===== src/rtl/mc_pkg.sv =====
// Shared encodings for the multi-cycle MIPS control unit: FSM states, opcodes,
// funct codes, ALU operation codes and datapath mux selects.
package mc_pkg;

  typedef enum logic [3:0] {
    S_IDLE,
    S_FETCH,
    S_DECODE,
    S_MEM_ADDR,
    S_MEM_RD,
    S_MEM_WB,
    S_MEM_WR,
    S_R_EX,
    S_R_WB,
    S_BR,
    S_JMP,
    S_I_EX,
    S_I_WB
`ifdef MC_CTRL_JAL_EN
    , S_JAL
`endif
  } state_t;

  typedef enum logic [2:0] {
    ALU_IDLE = 3'b000,
    ALU_ADD  = 3'b001,
    ALU_OR   = 3'b010,
    ALU_SUB  = 3'b101,
    ALU_SLT  = 3'b111
  } alu_op_t;

  localparam logic [5:0] OP_RTYPE = 6'b000000;
  localparam logic [5:0] OP_LW    = 6'b100011;
  localparam logic [5:0] OP_SW    = 6'b101011;
  localparam logic [5:0] OP_BEQ   = 6'b000100;
  localparam logic [5:0] OP_J     = 6'b000010;
  localparam logic [5:0] OP_ORI   = 6'b001101;
  localparam logic [5:0] OP_JAL   = 6'b000011;

  localparam logic [5:0] FN_ADDU  = 6'b100001;
  localparam logic [5:0] FN_SUBU  = 6'b100011;
  localparam logic [5:0] FN_OR    = 6'b100101;
  localparam logic [5:0] FN_SLT   = 6'b101010;

  localparam logic       IORD_PC      = 1'b0;
  localparam logic       IORD_ALUOUT  = 1'b1;
  localparam logic [1:0] REG_DST_RT   = 2'b00;
  localparam logic [1:0] REG_DST_RD   = 2'b01;
  localparam logic [1:0] REG_DST_RA   = 2'b10;
  localparam logic [1:0] M2R_ALUOUT   = 2'b00;
  localparam logic [1:0] M2R_MDR      = 2'b01;
  localparam logic [1:0] M2R_PC       = 2'b10;
  localparam logic       SRCA_PC      = 1'b0;
  localparam logic       SRCA_REG     = 1'b1;
  localparam logic [1:0] SRCB_REG     = 2'b00;
  localparam logic [1:0] SRCB_FOUR    = 2'b01;
  localparam logic [1:0] SRCB_IMM     = 2'b10;
  localparam logic [1:0] SRCB_BRANCH  = 2'b11;
  localparam logic       EXT_ZERO     = 1'b0;
  localparam logic       EXT_SIGN     = 1'b1;
  localparam logic [1:0] PCSRC_ALU    = 2'b00;
  localparam logic [1:0] PCSRC_ALUOUT = 2'b01;
  localparam logic [1:0] PCSRC_JUMP   = 2'b10;

endpackage


===== src/rtl/mc_ctrl_alu_dec.sv =====
// R-type funct decode: ALU operation plus a valid flag for unsupported funct codes.
module alu_dec
  import mc_pkg::*;
(
  input  logic [5:0] funct_i,
  output logic [2:0] alu_op_o,
  output logic       valid_o
);

  always_comb begin
    alu_op_o = ALU_IDLE;
    valid_o  = 1'b0;
    case (funct_i)
      FN_ADDU: begin alu_op_o = ALU_ADD; valid_o = 1'b1; end
      FN_SUBU: begin alu_op_o = ALU_SUB; valid_o = 1'b1; end
      FN_OR:   begin alu_op_o = ALU_OR;  valid_o = 1'b1; end
      FN_SLT:  begin alu_op_o = ALU_SLT; valid_o = 1'b1; end
      default: ;
    endcase
  end

endmodule


===== src/rtl/mc_ctrl.sv =====
// Multi-cycle MIPS control FSM driving ALU, muxes and memory strobes.
// Define MC_CTRL_JAL_EN to support jal (op 000011); otherwise it is illegal.
module mc_ctrl
  import mc_pkg::*;
(
  input  logic       clk,
  input  logic       rst_n,
  input  logic [5:0] op,
  input  logic [5:0] funct,
  input  logic       zero,
  input  logic       mem_ready,
  output logic [2:0] ALUop,
  output logic       pc_wr,
  output logic       ir_wr,
  output logic       iord,
  output logic       mem_rd,
  output logic       mem_wr,
  output logic       reg_wr,
  output logic [1:0] reg_dst,
  output logic [1:0] mem_to_reg,
  output logic       alu_src_a,
  output logic [1:0] alu_src_b,
  output logic       ext_op,
  output logic [1:0] pc_src,
  output logic       illegal
);

  state_t     state_q, state_d;
  logic       illegal_q, illegal_d;
  logic [2:0] dec_alu_op;
  logic       dec_valid;

  alu_dec u_alu_dec (
    .funct_i  (funct),
    .alu_op_o (dec_alu_op),
    .valid_o  (dec_valid)
  );

  always_ff @(posedge clk or negedge rst_n) begin
    if (!rst_n) begin
      state_q   <= S_IDLE;
      illegal_q <= 1'b0;
    end else begin
      state_q   <= state_d;
      illegal_q <= illegal_d;
    end
  end

  assign illegal = illegal_q;

  // Outputs decode from the registered state so an async reset clears them instantly.
  always_comb begin
    state_d    = state_q;
    illegal_d  = illegal_q;
    ALUop      = ALU_IDLE;
    pc_wr      = 1'b0;
    ir_wr      = 1'b0;
    iord       = IORD_PC;
    mem_rd     = 1'b0;
    mem_wr     = 1'b0;
    reg_wr     = 1'b0;
    reg_dst    = REG_DST_RT;
    mem_to_reg = M2R_ALUOUT;
    alu_src_a  = SRCA_PC;
    alu_src_b  = SRCB_REG;
    ext_op     = EXT_ZERO;
    pc_src     = PCSRC_ALU;
    case (state_q)
      S_IDLE: state_d = S_FETCH;
      S_FETCH: begin
        mem_rd    = 1'b1;
        ALUop     = ALU_ADD;
        alu_src_b = SRCB_FOUR;
        if (mem_ready) begin
          ir_wr   = 1'b1;
          pc_wr   = 1'b1;
          state_d = S_DECODE;
        end
      end
      S_DECODE: begin
        ALUop     = ALU_ADD;
        alu_src_b = SRCB_BRANCH;
        case (op)
          OP_RTYPE:     state_d = S_R_EX;
          OP_LW, OP_SW: state_d = S_MEM_ADDR;
          OP_BEQ:       state_d = S_BR;
          OP_J:         state_d = S_JMP;
          OP_ORI:       state_d = S_I_EX;
`ifdef MC_CTRL_JAL_EN
          OP_JAL:       state_d = S_JAL;
`endif
          default: begin
            illegal_d = 1'b1;
            state_d   = S_FETCH;
          end
        endcase
      end
      S_R_EX: begin
        alu_src_a = SRCA_REG;
        ALUop     = dec_alu_op;
        if (dec_valid) begin
          state_d = S_R_WB;
        end else begin
          illegal_d = 1'b1;
          state_d   = S_FETCH;
        end
      end
      S_R_WB: begin
        reg_wr  = 1'b1;
        reg_dst = REG_DST_RD;
        state_d = S_FETCH;
      end
      S_MEM_ADDR: begin
        ALUop     = ALU_ADD;
        alu_src_a = SRCA_REG;
        alu_src_b = SRCB_IMM;
        ext_op    = EXT_SIGN;
        state_d   = (op == OP_LW) ? S_MEM_RD : S_MEM_WR;
      end
      S_MEM_RD: begin
        mem_rd = 1'b1;
        iord   = IORD_ALUOUT;
        if (mem_ready) state_d = S_MEM_WB;
      end
      S_MEM_WB: begin
        reg_wr     = 1'b1;
        mem_to_reg = M2R_MDR;
        state_d    = S_FETCH;
      end
      S_MEM_WR: begin
        mem_wr = 1'b1;
        iord   = IORD_ALUOUT;
        if (mem_ready) state_d = S_FETCH;
      end
      S_BR: begin
        ALUop     = ALU_SUB;
        alu_src_a = SRCA_REG;
        pc_src    = PCSRC_ALUOUT;
        pc_wr     = zero;
        state_d   = S_FETCH;
      end
      S_JMP: begin
        pc_wr   = 1'b1;
        pc_src  = PCSRC_JUMP;
        state_d = S_FETCH;
      end
      S_I_EX: begin
        ALUop     = ALU_OR;
        alu_src_a = SRCA_REG;
        alu_src_b = SRCB_IMM;
        state_d   = S_I_WB;
      end
      S_I_WB: begin
        reg_wr  = 1'b1;
        state_d = S_FETCH;
      end
`ifdef MC_CTRL_JAL_EN
      S_JAL: begin
        reg_wr     = 1'b1;
        reg_dst    = REG_DST_RA;
        mem_to_reg = M2R_PC;
        pc_wr      = 1'b1;
        pc_src     = PCSRC_JUMP;
        state_d    = S_FETCH;
      end
`endif
      default: state_d = S_IDLE;
    endcase
  end

endmodule


===== config.mk =====
export PLATFORM = ihp-sg13g2
export DESIGN_NAME = mc_ctrl
export DESIGN_NICKNAME = d
export VERILOG_FILES = /design/src/rtl/mc_pkg.sv /design/src/rtl/mc_ctrl_alu_dec.sv /design/src/rtl/mc_ctrl.sv
export SDC_FILE = /design/constraint.sdc
export NUM_CORES = 1
export LEC_CHECK = 0
export ABC_AREA = 1
export BUFFER_PORTS_ARGS = -buffer_cell sg13g2_buf_2
export CAP_MARGIN = 5
export CELL_PAD_IN_SITES_DETAIL_PLACEMENT = 1
export CELL_PAD_IN_SITES_GLOBAL_PLACEMENT = 1
export CORE_UTILIZATION = 30
export DETAILED_ROUTE_END_ITERATION = 16
export HOLD_SLACK_MARGIN = 0.08
export PLACE_DENSITY_LB_ADDON = 0.2
export SKIP_LAST_GASP = 1
export SLEW_MARGIN = 40
export SYNTH_ARGS = -nofsm -noshare
export SYNTH_HDL_FRONTEND = slang
export SYNTH_HIERARCHICAL = 1
export SYNTH_SLANG_ARGS = --single-unit

===== constraint.sdc =====
create_clock -name clk -period 1 [get_ports clk]
set_clock_uncertainty 0.15 [all_clocks]
set_input_delay 0.2 -clock clk [delete_from_list [all_inputs] [get_ports clk]]
set_output_delay 0.2 -clock clk [all_outputs]
set_load 0.01 [all_outputs]

===== ihp-sg13g2_excerpts/config.mk =====
# Some lines of ihp-sg13g2/config.mk
# The design's config.mk overrides what is set with ?=.
export DONT_USE_CELLS += \
sg13g2_lgcp_1 \
sg13g2_sighold \
sg13g2_slgcp_1 \
sg13g2_dfrbp_2
export CORE_MARGIN ?= 17.5
export PLACE_DENSITY ?= 0.65
export MIN_ROUTING_LAYER    ?= Metal2
export MAX_ROUTING_LAYER    ?= Metal5

===== ihp-sg13g2_excerpts/tech.lef =====
# Some lines of ihp-sg13g2/lef/sg13g2_tech.lef
LAYER Metal1
  TYPE ROUTING ;
  DIRECTION HORIZONTAL ;
  PITCH 0.42 ;
  WIDTH 0.16 ;
END Metal1
LAYER Metal2
  TYPE ROUTING ;
  DIRECTION VERTICAL ;
  PITCH 0.48 ;
  WIDTH 0.20 ;
END Metal2
LAYER Metal3
  TYPE ROUTING ;
  DIRECTION HORIZONTAL ;
  PITCH 0.42 ;
  WIDTH 0.20 ;
END Metal3
LAYER Metal4
  TYPE ROUTING ;
  DIRECTION VERTICAL ;
  PITCH 0.48 ;
  WIDTH 0.20 ;
END Metal4
LAYER Metal5
  TYPE ROUTING ;
  DIRECTION HORIZONTAL ;
  PITCH 0.42 ;
  WIDTH 0.20 ;
END Metal5
# Some lines of ihp-sg13g2/lef/sg13g2_stdcell.lef
SITE CoreSite
  CLASS CORE ;
  SIZE 0.48 BY 3.78 ;
END CoreSite

===== ihp-sg13g2_excerpts/setRC.tcl =====
# Some lines of ihp-sg13g2/setRC.tcl
# kohm/um and pF/um, for estimates until the routed wires are extracted.
set_layer_rc -layer Metal2 -resistance 2.53519E-03 -capacitance 1.69121E-04
set_layer_rc -layer Metal3 -resistance 1.54329E-03 -capacitance 1.82832E-04
set_layer_rc -layer Metal4 -resistance 6.31424E-04 -capacitance 1.66454E-04
set_layer_rc -layer Metal5 -resistance 6.84051E-04 -capacitance 8.57431E-05
set_wire_rc -signal -resistance 2.07259E-03 -capacitance 1.73072E-04
set_wire_rc -clock -resistance 2.48603E-03 -capacitance 1.44812E-04

===== ihp-sg13g2_excerpts/cells.lib =====
/* Parts of the Liberty data used for synthesis and timing (excerpt, values as in the source). It
   holds, for a selection of cell families, the type with the most instances after synthesis of run
   1. It also covers part of the worst setup path after layout of run 1. Some of that path's arcs
   have their delay table, in full. The other tables are samples, cut to their first index points.
   Everything else is left out. */
/* ihp-sg13g2/lib/sg13g2_stdcell_typ_1p20V_25C.lib */
library (sg13g2_stdcell_typ_1p20V_25C) {
  delay_model : table_lookup;
  capacitive_load_unit (1,pf);
  leakage_power_unit : "1pW";
  time_unit : "1ns";
  voltage_unit : "1V";
  input_threshold_pct_fall : 50;
  input_threshold_pct_rise : 50;
  nom_temperature : 25;
  nom_voltage : 1.2;
  output_threshold_pct_fall : 50;
  output_threshold_pct_rise : 50;
  slew_lower_threshold_pct_fall : 20;
  slew_lower_threshold_pct_rise : 20;
  slew_upper_threshold_pct_fall : 80;
  slew_upper_threshold_pct_rise : 80;
  operating_conditions (sg13g2_stdcell_typ_1p20V_25C) {
    process : 1;
    temperature : 25;
    voltage : 1.2;
  }
  power_lut_template (POWER_7x7ds1) {
    variable_1 : input_transition_time;
    variable_2 : total_output_net_capacitance;
  }
  lu_table_template (TIMING_DELAY_7x7ds1) {
    variable_1 : input_net_transition;
    variable_2 : total_output_net_capacitance;
  }
  power_lut_template (passive_POWER_7x1ds1) {
    variable_1 : input_transition_time;
  }
  cell (sg13g2_buf_2) {
    area : 9.072;
    pin (X) {
      direction : "output";
      function : "A";
      timing () {
        related_pin : "A";
        timing_sense : positive_unate;
        timing_type : combinational;
        cell_rise (TIMING_DELAY_7x7ds1) {
          index_1 ("0.0186, 0.0966, 0.174, 0.3294, 0.6408, 1.263, 2.5074");
          index_2 ("0.001, 0.0468, 0.078, 0.1296, 0.216, 0.36, 0.6");
          values ( \
            "0.0560683, 0.126202, 0.169967, 0.241918, 0.362315, 0.562233, 0.895548", \
            "0.0935084, 0.164723, 0.20844, 0.280341, 0.400506, 0.601202, 0.934418", \
            "0.117733, 0.190429, 0.234213, 0.306203, 0.42641, 0.626761, 0.960431", \
            "0.152792, 0.229717, 0.272788, 0.344359, 0.46425, 0.664215, 0.997503", \
            "0.200937, 0.287749, 0.330368, 0.401223, 0.520785, 0.719891, 1.05289", \
            "0.26609, 0.368462, 0.411913, 0.48229, 0.601108, 0.800279, 1.13212", \
            "0.354724, 0.48041, 0.528316, 0.600564, 0.719995, 0.917843, 1.24889" \
          );
        }
      }
    }
    pin (A) {
      direction : "input";
      capacitance : 0.00261926;
    }
  }
  cell (sg13g2_dfrbpq_1) {
    area : 48.9888;
    cell_leakage_power : 510.516;
    pin (Q) {
      direction : "output";
      function : "IQ";
    }
    pin (CLK) {
      direction : "input";
      capacitance : 0.00276968;
      internal_power () {
        rise_power (passive_POWER_7x1ds1) {
          index_1 ("0.0186, 0.0966, 0.174");
          values ( \
            "0.0110468, 0.0106605, 0.0106869" \
          );
        }
      }
    }
    pin (D) {
      direction : "input";
      capacitance : 0.00141962;
    }
    pin (RESET_B) {
      direction : "input";
      capacitance : 0.00508666;
    }
    ff (IQ,IQN) {
      clear : "RESET_B'";
      clocked_on : "CLK";
      next_state : "D";
    }
  }
  cell (sg13g2_dfrbpq_2) {
    area : 50.8032;
    pin (Q) {
      direction : "output";
      function : "IQ";
      timing () {
        related_pin : "CLK";
        timing_sense : non_unate;
        timing_type : rising_edge;
        cell_rise (TIMING_DELAY_7x7ds1) {
          index_1 ("0.0186, 0.0966, 0.174, 0.3294, 0.6408, 1.263, 2.5074");
          index_2 ("0.001, 0.0468, 0.078, 0.1296, 0.216, 0.36, 0.6");
          values ( \
            "0.167479, 0.239245, 0.282804, 0.354412, 0.474129, 0.673521, 1.006", \
            "0.205028, 0.276785, 0.320311, 0.392013, 0.511729, 0.711206, 1.04357", \
            "0.230715, 0.302456, 0.345941, 0.417511, 0.537241, 0.736556, 1.0695", \
            "0.269105, 0.340814, 0.384362, 0.455974, 0.575667, 0.774967, 1.10725", \
            "0.3243, 0.396061, 0.439583, 0.511148, 0.630938, 0.830225, 1.16242", \
            "0.400433, 0.47233, 0.515871, 0.587529, 0.707205, 0.906748, 1.23883", \
            "0.502744, 0.575123, 0.618683, 0.690349, 0.810033, 1.00941, 1.34157" \
          );
        }
      }
    }
    pin (CLK) {
      direction : "input";
      capacitance : 0.00277906;
    }
    pin (D) {
      direction : "input";
      capacitance : 0.00142328;
    }
    pin (RESET_B) {
      direction : "input";
      capacitance : 0.00513072;
    }
    ff (IQ,IQN) {
      clear : "RESET_B'";
      clocked_on : "CLK";
      next_state : "D";
    }
  }
  cell (sg13g2_inv_1) {
    area : 5.4432;
    cell_leakage_power : 63.0032;
    pin (Y) {
      direction : "output";
      function : "!(A)";
    }
    pin (A) {
      direction : "input";
      capacitance : 0.00286745;
    }
  }
  cell (sg13g2_nand2_1) {
    area : 7.2576;
    cell_leakage_power : 81.2456;
    pin (Y) {
      direction : "output";
      function : "!(A*B)";
      internal_power () {
        related_pin : "B";
        rise_power (POWER_7x7ds1) {
          index_1 ("0.0186, 0.0966, 0.174");
          index_2 ("0.001, 0.0234, 0.039");
          values ( \
            "0.00191815, 0.00206323, 0.00203896", \
            "0.00176814, 0.00192937, 0.00193448", \
            "0.00188254, 0.00186873, 0.00190522" \
          );
        }
      }
    }
    pin (A) {
      direction : "input";
      capacitance : 0.00288593;
    }
    pin (B) {
      direction : "input";
      capacitance : 0.00297812;
    }
  }
  cell (sg13g2_nor2_1) {
    area : 7.2576;
    cell_leakage_power : 82.9235;
    pin (Y) {
      direction : "output";
      function : "!(A+B)";
    }
    pin (A) {
      direction : "input";
      capacitance : 0.00304068;
    }
    pin (B) {
      direction : "input";
      capacitance : 0.00291906;
    }
  }
}

### The excerpt's cells in the synthesized netlist of run 1

Instances and area
* nand2_1: number 29, area of all instances 210.5 µm²
* nor2_1: number 21, area of all instances 152.4 µm²
* inv_1: number 15, area of all instances 81.6 µm²
* dfrbpq_1: number 5, area of all instances 244.9 µm²
* types not in the excerpt (19): number 55, area of all instances 573.3 µm²
* total: number 125, area of all instances 1262.8 µm²

### Worst setup path after layout of run 1, arc by arc

Loads are pin plus wire capacitance. Wire resistance can move a delay away from a plain table lookup.

* path type: flip-flop to output port
* launch clock arrival: 0.1519 ns

Arc by arc
* dfrbpq_2: timing arc CLK->Q, edges rise->rise, input wire delay 0.0000 ns, input transition 0.0540 ns, fanout 5, output load 0.0383 pF, cell delay 0.2424 ns
* nand2_2: timing arc A->Y, edges rise->fall, input wire delay 0.0008 ns, input transition 0.0880 ns, fanout 3, output load 0.0224 pF, cell delay 0.1016 ns
* buf_2: timing arc A->X, edges fall->fall, input wire delay 0.0002 ns, input transition 0.0855 ns, fanout 2, output load 0.0140 pF, cell delay 0.1099 ns
* nor2_1: timing arc B->Y, edges fall->rise, input wire delay 0.0001 ns, input transition 0.0352 ns, fanout 2, output load 0.0097 pF, cell delay 0.0929 ns
* nand2b_1: timing arc A_N->Y, edges rise->rise, input wire delay 0.0001 ns, input transition 0.0969 ns, fanout 1, output load 0.0070 pF, cell delay 0.1033 ns
* buf_2: timing arc A->X, edges rise->rise, input wire delay 0.0001 ns, input transition 0.0472 ns, fanout 1, output load 0.0202 pF, cell delay 0.0991 ns

* arrival time: 0.9029 ns
* required time: 0.6500 ns
* slack: -0.2529 ns

==> results, run 1 <==
- The floorplan has 16 rows.
- The data required time of the critical path is about 650 ps.
- Measured on the finished design, the core utilization comes to 0.5401.
- In this run the power density over the cells is a little over 900 mW/mm^2.
- The count of nets left with antenna violations once routing finished came out at 0.
- The pin count of the biggest net entering global routing is 7.
- The hold violation total from the final report came to 0.
- The number of iterations in the first detailed-routing pass is 4.
- The flop-to-flop setup slack is -220 ps.
- Across all layers, the routed design uses 1,123 vias.
- The maximum clock insertion buffer count is 2.
- The clock tree from TritonCTS is done.
- The count of state elements after synthesis is 5.
- In the global route stage, overall resource usage came out at 0.06449.
- Power comes to about 2.0 mW.
- The number of vias per cell is 5.348.
- The main flop type after synthesis is sg13g2_dfrbpq_1.
- The Yosys step of the flow raised 4 warnings.
- The checks that failed: negative setup slack.
- The die covers between 0.009 and 0.01 sq mm.
- The clock net in this run drives a total of 5 sinks.
- The wire length reported by the detailed router is 5153 um.
- The half-perimeter wire length after placement is around 3300 um.
- The detail-routed net length per standard cell is around 25 um.
- Synthesis produced between 100 and 150 cells.
- The worst setup path is launched from a flip-flop.
- The slowest library cell on the worst path is sg13g2_dfrbpq_2.
- For this configuration, the core starts out at a cell density of 0.3246.
- Of the available clock period, the critical path in the final layout requires 1.253.
- Among the stages of the critical path, the cell type that occurs most often is sg13g2_buf_2.
- The total I/O pin count is 36.
- TritonCTS created 3 clock buffers.
- The design received a total of 0 well taps at floorplan.
- The number of buffers added on ports is 33.
- Of the cells placed in the final design, the portion with a size suffix greater than 1 is 0.4952.
- The average cell area after synthesis is ~10 sq um.
- The leakage component of the power is approximately 97 nW.
- The most common cell in the synthesized netlist is sg13g2_nand2_1.
- The synthesized netlist occupies a cell area of ~0.0013 sq mm.
- The final layout net count is between 200 and 250.
- In this run the number of H-tree levels came out at 1.
- The category of the worst setup path capture point is a primary output.
- The depth of the worst register-to-register path is 8.
- Before CTS, the worst setup slack after placement is -206.4 ps.
- The data arrival time of the critical path is 900 ps.
- For the pin with the worst max-slew slack, the measured transition is 162.9 ps.
- The number of antenna diodes in the final layout is 0.
- Grouping stages by cell kind, the critical path spends the most delay in simple AND/OR/NAND/NOR gates.
- Wire segments on Metal4 add up to 148 um in the final route.
- The critical path contains buffers and inverters numbering 2 combined.
- Once routing completed, OpenROAD measured the worst setup slack at -252.9 ps.
- The area share of the largest cell type after synthesis is 0.1940.
- The clock latency at the later pin of the worst-skew pair is around 150 ps.
- The flow ran to the end, but the final reports show violations.
- IR analysis of the VDD net gives a maximum drop of 15.23 mV.
- The first global-routing pass estimated between 7000 and 8000 um of wire.
- The via count of the first global-routing pass was roughly 1,100.
- The congestion estimate from routability-driven global placement came to between 0.4 and 0.5.
- The number of different library cells used by synthesis comes to 23.
- The tool flagged a number of max-cap violations equal to 0.
- In this run the clock root is driven by a sg13g2_buf_2.
- The share of synthesized area occupied by flip-flops and latches is 0.1940.
- In this run the critical register-to-register path is captured at state_q[0].
- The minimum clock period after layout is 1253 ps.
- By area the synthesized netlist is led by sg13g2_dfrbpq_1, sg13g2_nand2_1, sg13g2_nor2_1.
- The critical path in this run is classified as reg -> out.
- The area growth from synthesis to layout is 66.38%.
- The synthesized design spends more area on one cell type than any other, namely sg13g2_dfrbpq_1.
- Setup repair after global routing could not meet its margin everywhere.
- The worst reg2reg path startpoint is state_q[2].
- Clock-pin slew was measured on the worst setup and hold paths at 50 ps.
- The wire length on Metal2 is 3091 um.
- Measured against its own limit, the worst slew margin works out to 0.9350.
- The max-fanout violation count is 0.
- For this run, the slowest stage of the critical path takes 240 ps.
- The highest fanout seen on the critical path is 5.
- The die is roughly 100 um tall.
- The residual DRC count is 0.
- The tightest min-delay check is of the in -> async type.
- The overall overflow remaining after global route is 0.
- The number of pins with negative max-slew slack in the final report is 0.
- The number of violations reported at the end of detailed-routing iteration 0 is 59.
- The critical path goes through nand2_2, buf_2, nor2_1, nand2b_1, buf_2.
- The area inside the core boundary is 0.003890 sq mm.
- The maximum operating frequency is about 0.80 GHz.
- The number of failing setup endpoints in the final timing report is 22.
- The number of antenna violations at the first check in global routing is 0.
- The Metal3 wirelength from detailed routing is 1913 um.
- The commonest cells after synthesis are sg13g2_nand2_1, sg13g2_nor2_1, sg13g2_inv_1, sg13g2_nor2_2, sg13g2_nand3_1.
- The die extent in x is 99.88 um.
metal layers:
metal   part of all wire  GRT usage  up-vias
Metal1                 -          -      557
Metal2              0.60     0.1793      525
Metal3              0.37    0.08743       41
Metal4             0.029   0.003505        0
Metal5                 0          0        -
flip-flops by register name, indices dropped and copies added, names as in the netlist:
register and cells:
illegal 1, state_q 4
worst max path at each step:
stage	slack [ps]	startpoint	end	cells past startpoint
floorplan	10	state_q[0]	pc_wr	6
global placement	-150	funct[4]	state_q[0]	11
detailed placement	-210	funct[0]	state_q[0]	10
CTS	-190	state_q[3]	pc_wr	7
global route	-320	state_q[0]	alu_src_b[1]	5
finish	-250	state_q[0]	alu_src_b[1]	5
layout make-up:
cell class | count | area, sq um
fillers | 330 | 1789
multi-input cells | 96 | 952.6
repair buffers | 82 | 700.4
flip-flops and latches | 5 | 252.2
inverters | 21 | 148.8
clock buffers | 3 | 27.22
tie cells | 2 | 14.52
clock inverters | 1 | 5.443
power breakdown:
| part | switching, mW | internal (mW) | total, mW |
|---|---|---|---|
| Clock | 0.0677 | 0.0623 | 0.130 |
| Sequential | 0.0678 | 0.366 | 0.434 |
| Combinational | 0.770 | 0.630 | 1.40 |
| Total | 0.905 | 1.06 | 1.96 |
through the flow:
stage / TNS (ps) / area [sq um] / hold slack, ps / cells
final: -3894 / 2101 / 124.7 / 210
after CTS: -2626 / 1961 / 119.3 / 201
after detailed placement: -1088 / 1798 / 155.3 / 189
after global routing: -5219 / 2101 / 122.2 / 210
after floorplan: 0 / 1281 / 147.0 / 126
after global placement: -769.6 / 1798 / 159.5 / 189
placed cells by master, fill, tap and decap left out, types with 2 or more instances in the layout:
cell and instances:
sg13g2_buf_2 43, sg13g2_buf_1 40, sg13g2_nand2_1 22, sg13g2_nor2_2 20, sg13g2_nand2_2 12, sg13g2_inv_1 11
sg13g2_nor2_1 10, sg13g2_inv_2 7, sg13g2_nand3_1 6, sg13g2_inv_4 4, sg13g2_a21oi_2 4, sg13g2_nor3_2 4
sg13g2_dfrbpq_2 4, sg13g2_nand2b_1 3, sg13g2_nor3_1 3, sg13g2_nor2b_2 3, sg13g2_a21o_1 2, sg13g2_a21oi_1 2
sg13g2_tielo 2, sg13g2_buf_8 2
cells by family (layout without fill, tap and decap cells):
group / Yosys count / in the layout / share of synthesized area
other: 1 / 2 / 0.005747
flip-flops: 5 / 5 / 0.1940
buffers and inverters: 23 / 107 / 0.1164
AND/OR/NAND/NOR: 87 / 87 / 0.6078
AO/OA/AOI/OAI: 9 / 9 / 0.07612
repair_timing:
action | in CTS | in global routing
setup endpoints to repair | 22 | 22
gates resized for setup | 24 | 17
setup buffers | 13 | 10
pin swaps | 14 | 13
hold buffers | 0 | 0
No activity file was read; power rests on OpenSTA's default activity.
==> run 2, diff against run 1 <==
==> constraint.sdc (replaced) <==
create_clock -name clk -period 1.1 [get_ports clk]
set_clock_uncertainty 0.15 [all_clocks]
set_input_delay 0.22 -clock clk [delete_from_list [all_inputs] [get_ports clk]]
set_output_delay 0.22 -clock clk [all_outputs]
set_load 0.1 [all_outputs]
==> results, run 2 (synthesis gave the netlist of run 1 again) <==
- The worst-case headroom to the max-slew limit came to 0.9149 (-0.02010).
- The row count is 16 (unchanged).
- The sequential fraction of design power is 0.125 (-0.096).
- The hold-fix buffer count after cts is 0 (unchanged).
- The wire length reported by the detailed router is 5698 um (+11%).
- The sum of Metal4 wire segment lengths after detailed routing was 272 um (+84%).
- The path class of the tightest hold or removal check is in -> async.
- The die footprint is 0.009976 sq mm (unchanged).
- The count of H-tree levels built during CTS is 1 (unchanged).
- The die height is 99.88 um (unchanged).
- The leakage component of the power is 87.34 nW (-10%).
- The number of iterations in the first detailed-routing pass is 4 (unchanged).
- The category of the worst setup path capture point is a primary output.
- The number of violations reported at the end of detailed-routing iteration 0 is 59 (unchanged).
- The number of nets still failing antenna checks after routing is 0 (unchanged).
- The flop-to-flop setup slack came to -170 ps (+50 ps).
- The CTS clock-pin slew for the worst setup and hold paths came to 60 ps (about the same).
- The data arrival time of the critical path is 950 ps (+50 ps).
- The clock latency at the later pin of the worst-skew pair came to 160 ps (about the same).
- The tap cell count is 0 (unchanged).
- The clock share of power is 0.039 (-0.027).
- The proportion of total power due to net switching is 0.5134 (+0.05246).
- The max-cap check violation count is 0 (unchanged).
- The number of antenna violations at the first check in global routing is 0 (unchanged).
- The cell area after placement is 0.002217 sq mm (+23%).
- The slack of the critical path is -220.5 ps (+32.37 ps).
- The residual DRC count is 0 (unchanged).
- The cell internal power dissipation is 1.502 mW (+42%).
- Ranked by flip-flop count, first place goes to state_q.
- The count of buffer and inverter cells on the critical path is 4 (+2).
- The library cells used most frequently in the layout, excluding fill and tap cells, are sg13g2_buf_1, sg13g2_buf_2, sg13g2_nand2_1.
- The overall overflow remaining after global route is 0 (unchanged).
- The signal on the critical path passes through nand2_2, nor2_2, inv_2, buf_1, buf_2, nand2b_2, buf_16.
- The flip-flop count of the largest register, all copies and words added was 4 (unchanged).
- The die extent in x is 99.88 um (unchanged).
- The total power of the final layout came to 3.088 mW (+57%).
- The pin count of the biggest net entering global routing came to 6 (-1).
- The number of buffers added on ports is 33 (unchanged).
- The minimum clock period after layout is around 1300 ps.
- The number of pins with negative max-slew slack in the final report was 0 (unchanged).
- The number of logic stages on the critical path including buffering is 7 (+2).
- The area inside the core boundary is 0.003890 sq mm (unchanged).
- The power density normalized to cell area is 1188 mW/mm^2 (+27%).
- The maximum vdd ir drop came to 7.841 mV (-49%).
- The actual transition at the worst max-transition pin is 213.3 ps (+50.39 ps).
- The area growth from synthesis to layout is 105.7%.
- The clock tree from TritonCTS is done.
- The worst register-to-register path ends at illegal.
- The part of the total power dissipated in combinational logic is 0.836 (+0.123).
- The number of failing setup endpoints in the final timing report is 22 (unchanged).
- The total I/O pin count was 36 (unchanged).
- The flow ran to the end, but the final reports show violations.
- Of the available clock period, the critical path in the final layout requires 1.200.
- The max-fanout violation count is 0 (unchanged).
- The hold violation total from the final report is 0 (unchanged).
- The number of antenna repair diodes is 0 (unchanged).
- The maximum operating frequency is ~0.76 GHz.
- The total number of vias is 1,131 (+0.71%).
- The critical path launch point type is a flip-flop.
- The detail-routed net length per standard cell is 27.80 um (+13%).
- The initial standard-cell utilization of the core is 0.3246 (unchanged).
- The power dissipated by switching net loads is 1.585 mW (+75%).
- The critical path starts at state_q[0].
- The slowest library cell on the worst path is sg13g2_dfrbpq_2.
- The depth of the worst register-to-register path is 10 (+2).
- The final reports fail on negative setup slack.
- The count of clock tree sinks is 5 (unchanged).
- The maximum clock insertion buffer count was 2 (unchanged).
- The half-perimeter wire length after placement is 3539 um (+6.5%).
- The finished layout cell area is 0.002598 sq mm (+24%).
- The final layout net count came to 222 (-2.2%).
- The overall routing resource usage was 0.06817 (+0.003679).
- The CTS root buffer is sg13g2_buf_2.
- The number of vias per cell is 5.517 (+3.2%).
- The worst setup path endpoint is mem_rd.
- The stage delay of the slowest cell on the critical path is 230 ps (about the same).
- Setup repair after global routing could not meet its margin everywhere.
- The first-pass GRT wire length was 7286 um (+2.0%).
- The kind of cell with the highest combined delay along the critical path is buffers and inverters.
- The routability-driven placement congestion ratio is 0.4806 (+0.33%).
- The via count of the first global-routing pass is 1,113 (-2.8%).
- The type of the worst setup path is reg -> out.
- The fraction of layout cells with a size suffix above 1 came to 0.5220 (+0.02671).
- The total clock buffers created by CTS is 3 (unchanged).
- The worst reg2reg path startpoint is state_q[0].
- The Metal3 wirelength from detailed routing is 2187 um (+14%).
- The wire length on Metal2 is 3237 um (+4.7%).
- The data required time of the critical path is 730 ps (+80 ps).
- Leaving out fill and tap cells, the most frequent cell in the layout is sg13g2_buf_1.
- The highest fanout seen on the critical path is 5 (unchanged).
-- run 2: worst reg2reg max path, stage delays in order, from the launching register on --
cell	delay [ps]
sg13g2_dfrbpq_2	230
sg13g2_buf_1	90
sg13g2_inv_2	40
sg13g2_nand2_2	80
sg13g2_nor2_2	90
sg13g2_buf_2	100
sg13g2_buf_8	70
sg13g2_a21oi_2	40
sg13g2_nor2_2	70
sg13g2_nand3_1	130
sg13g2_nand2b_2	50
-- run 2: layer usage --
layer,up-vias,GRT usage,part of all wire
Metal5,-,0,0
Metal3,34,0.09538,0.38
Metal1,541,-,-
Metal4,0,0,0.048
Metal2,556,0.1893,0.57
-- run 2: what timing repair did --
action                     CTS  global route
setup buffers               14            11
pin swaps                   14             5
setup endpoints to repair   19            22
gates resized for setup     17            21
-- run 2: worst min-delay path by stage --
stage	startpoint	to	slack (ps)	cells past startpoint
finish	rst_n	state_q[3]	130	1
global route	rst_n	state_q[3]	130	1
CTS	rst_n	state_q[3]	130	1
detailed placement	illegal	illegal	150	1
global placement	illegal	illegal	140	1
floorplan	state_q[0]	state_q[2]	160	1
-- run 2: metrics by stage --
| stage | cells | TNS (ps) | setup slack, ps | hold WS [ps] | utilization |
|---|---|---|---|---|---|
| after floorplan | 126 | -3460 | -471.3 | 161.8 | - |
| after global placement | 181 | -317.3 | -95.91 | 140.8 | 0.5700 |
| after detailed placement | 181 | -592.9 | -131.5 | 147.5 | 0.5700 |
| after CTS | 196 | -2267 | -195.4 | 133.3 | 0.6157 |
| after global routing | 205 | -4765 | -306.5 | 129.3 | 0.6679 |
| final | 205 | -3237 | -220.5 | 129.2 | 0.6679 |
-- run 2: layout make-up --
cell class | count | area, sq um
Clock buffer | 3 | 27.22
Timing Repair Buffer | 77 | 1199
Inverter | 21 | 139.7
Sequential cell | 5 | 252.2
Tie cell | 2 | 14.52
Clock inverter | 1 | 5.443
Fill cell | 279 | 1292
Multi-Input combinational cell | 96 | 959.8
-- run 2: power groups by stage --
stage,combinational (mW),clock (mW),sequential (mW)
6_report,2.58,0.120,0.386
3_5_place_dp,2.19,0,0.387
3_3_place_gp,2.14,0,0.385
5_1_grt,2.71,0.132,0.389
2_1_floorplan,1.16,0,0.383
4_1_cts,2.34,0.109,0.378
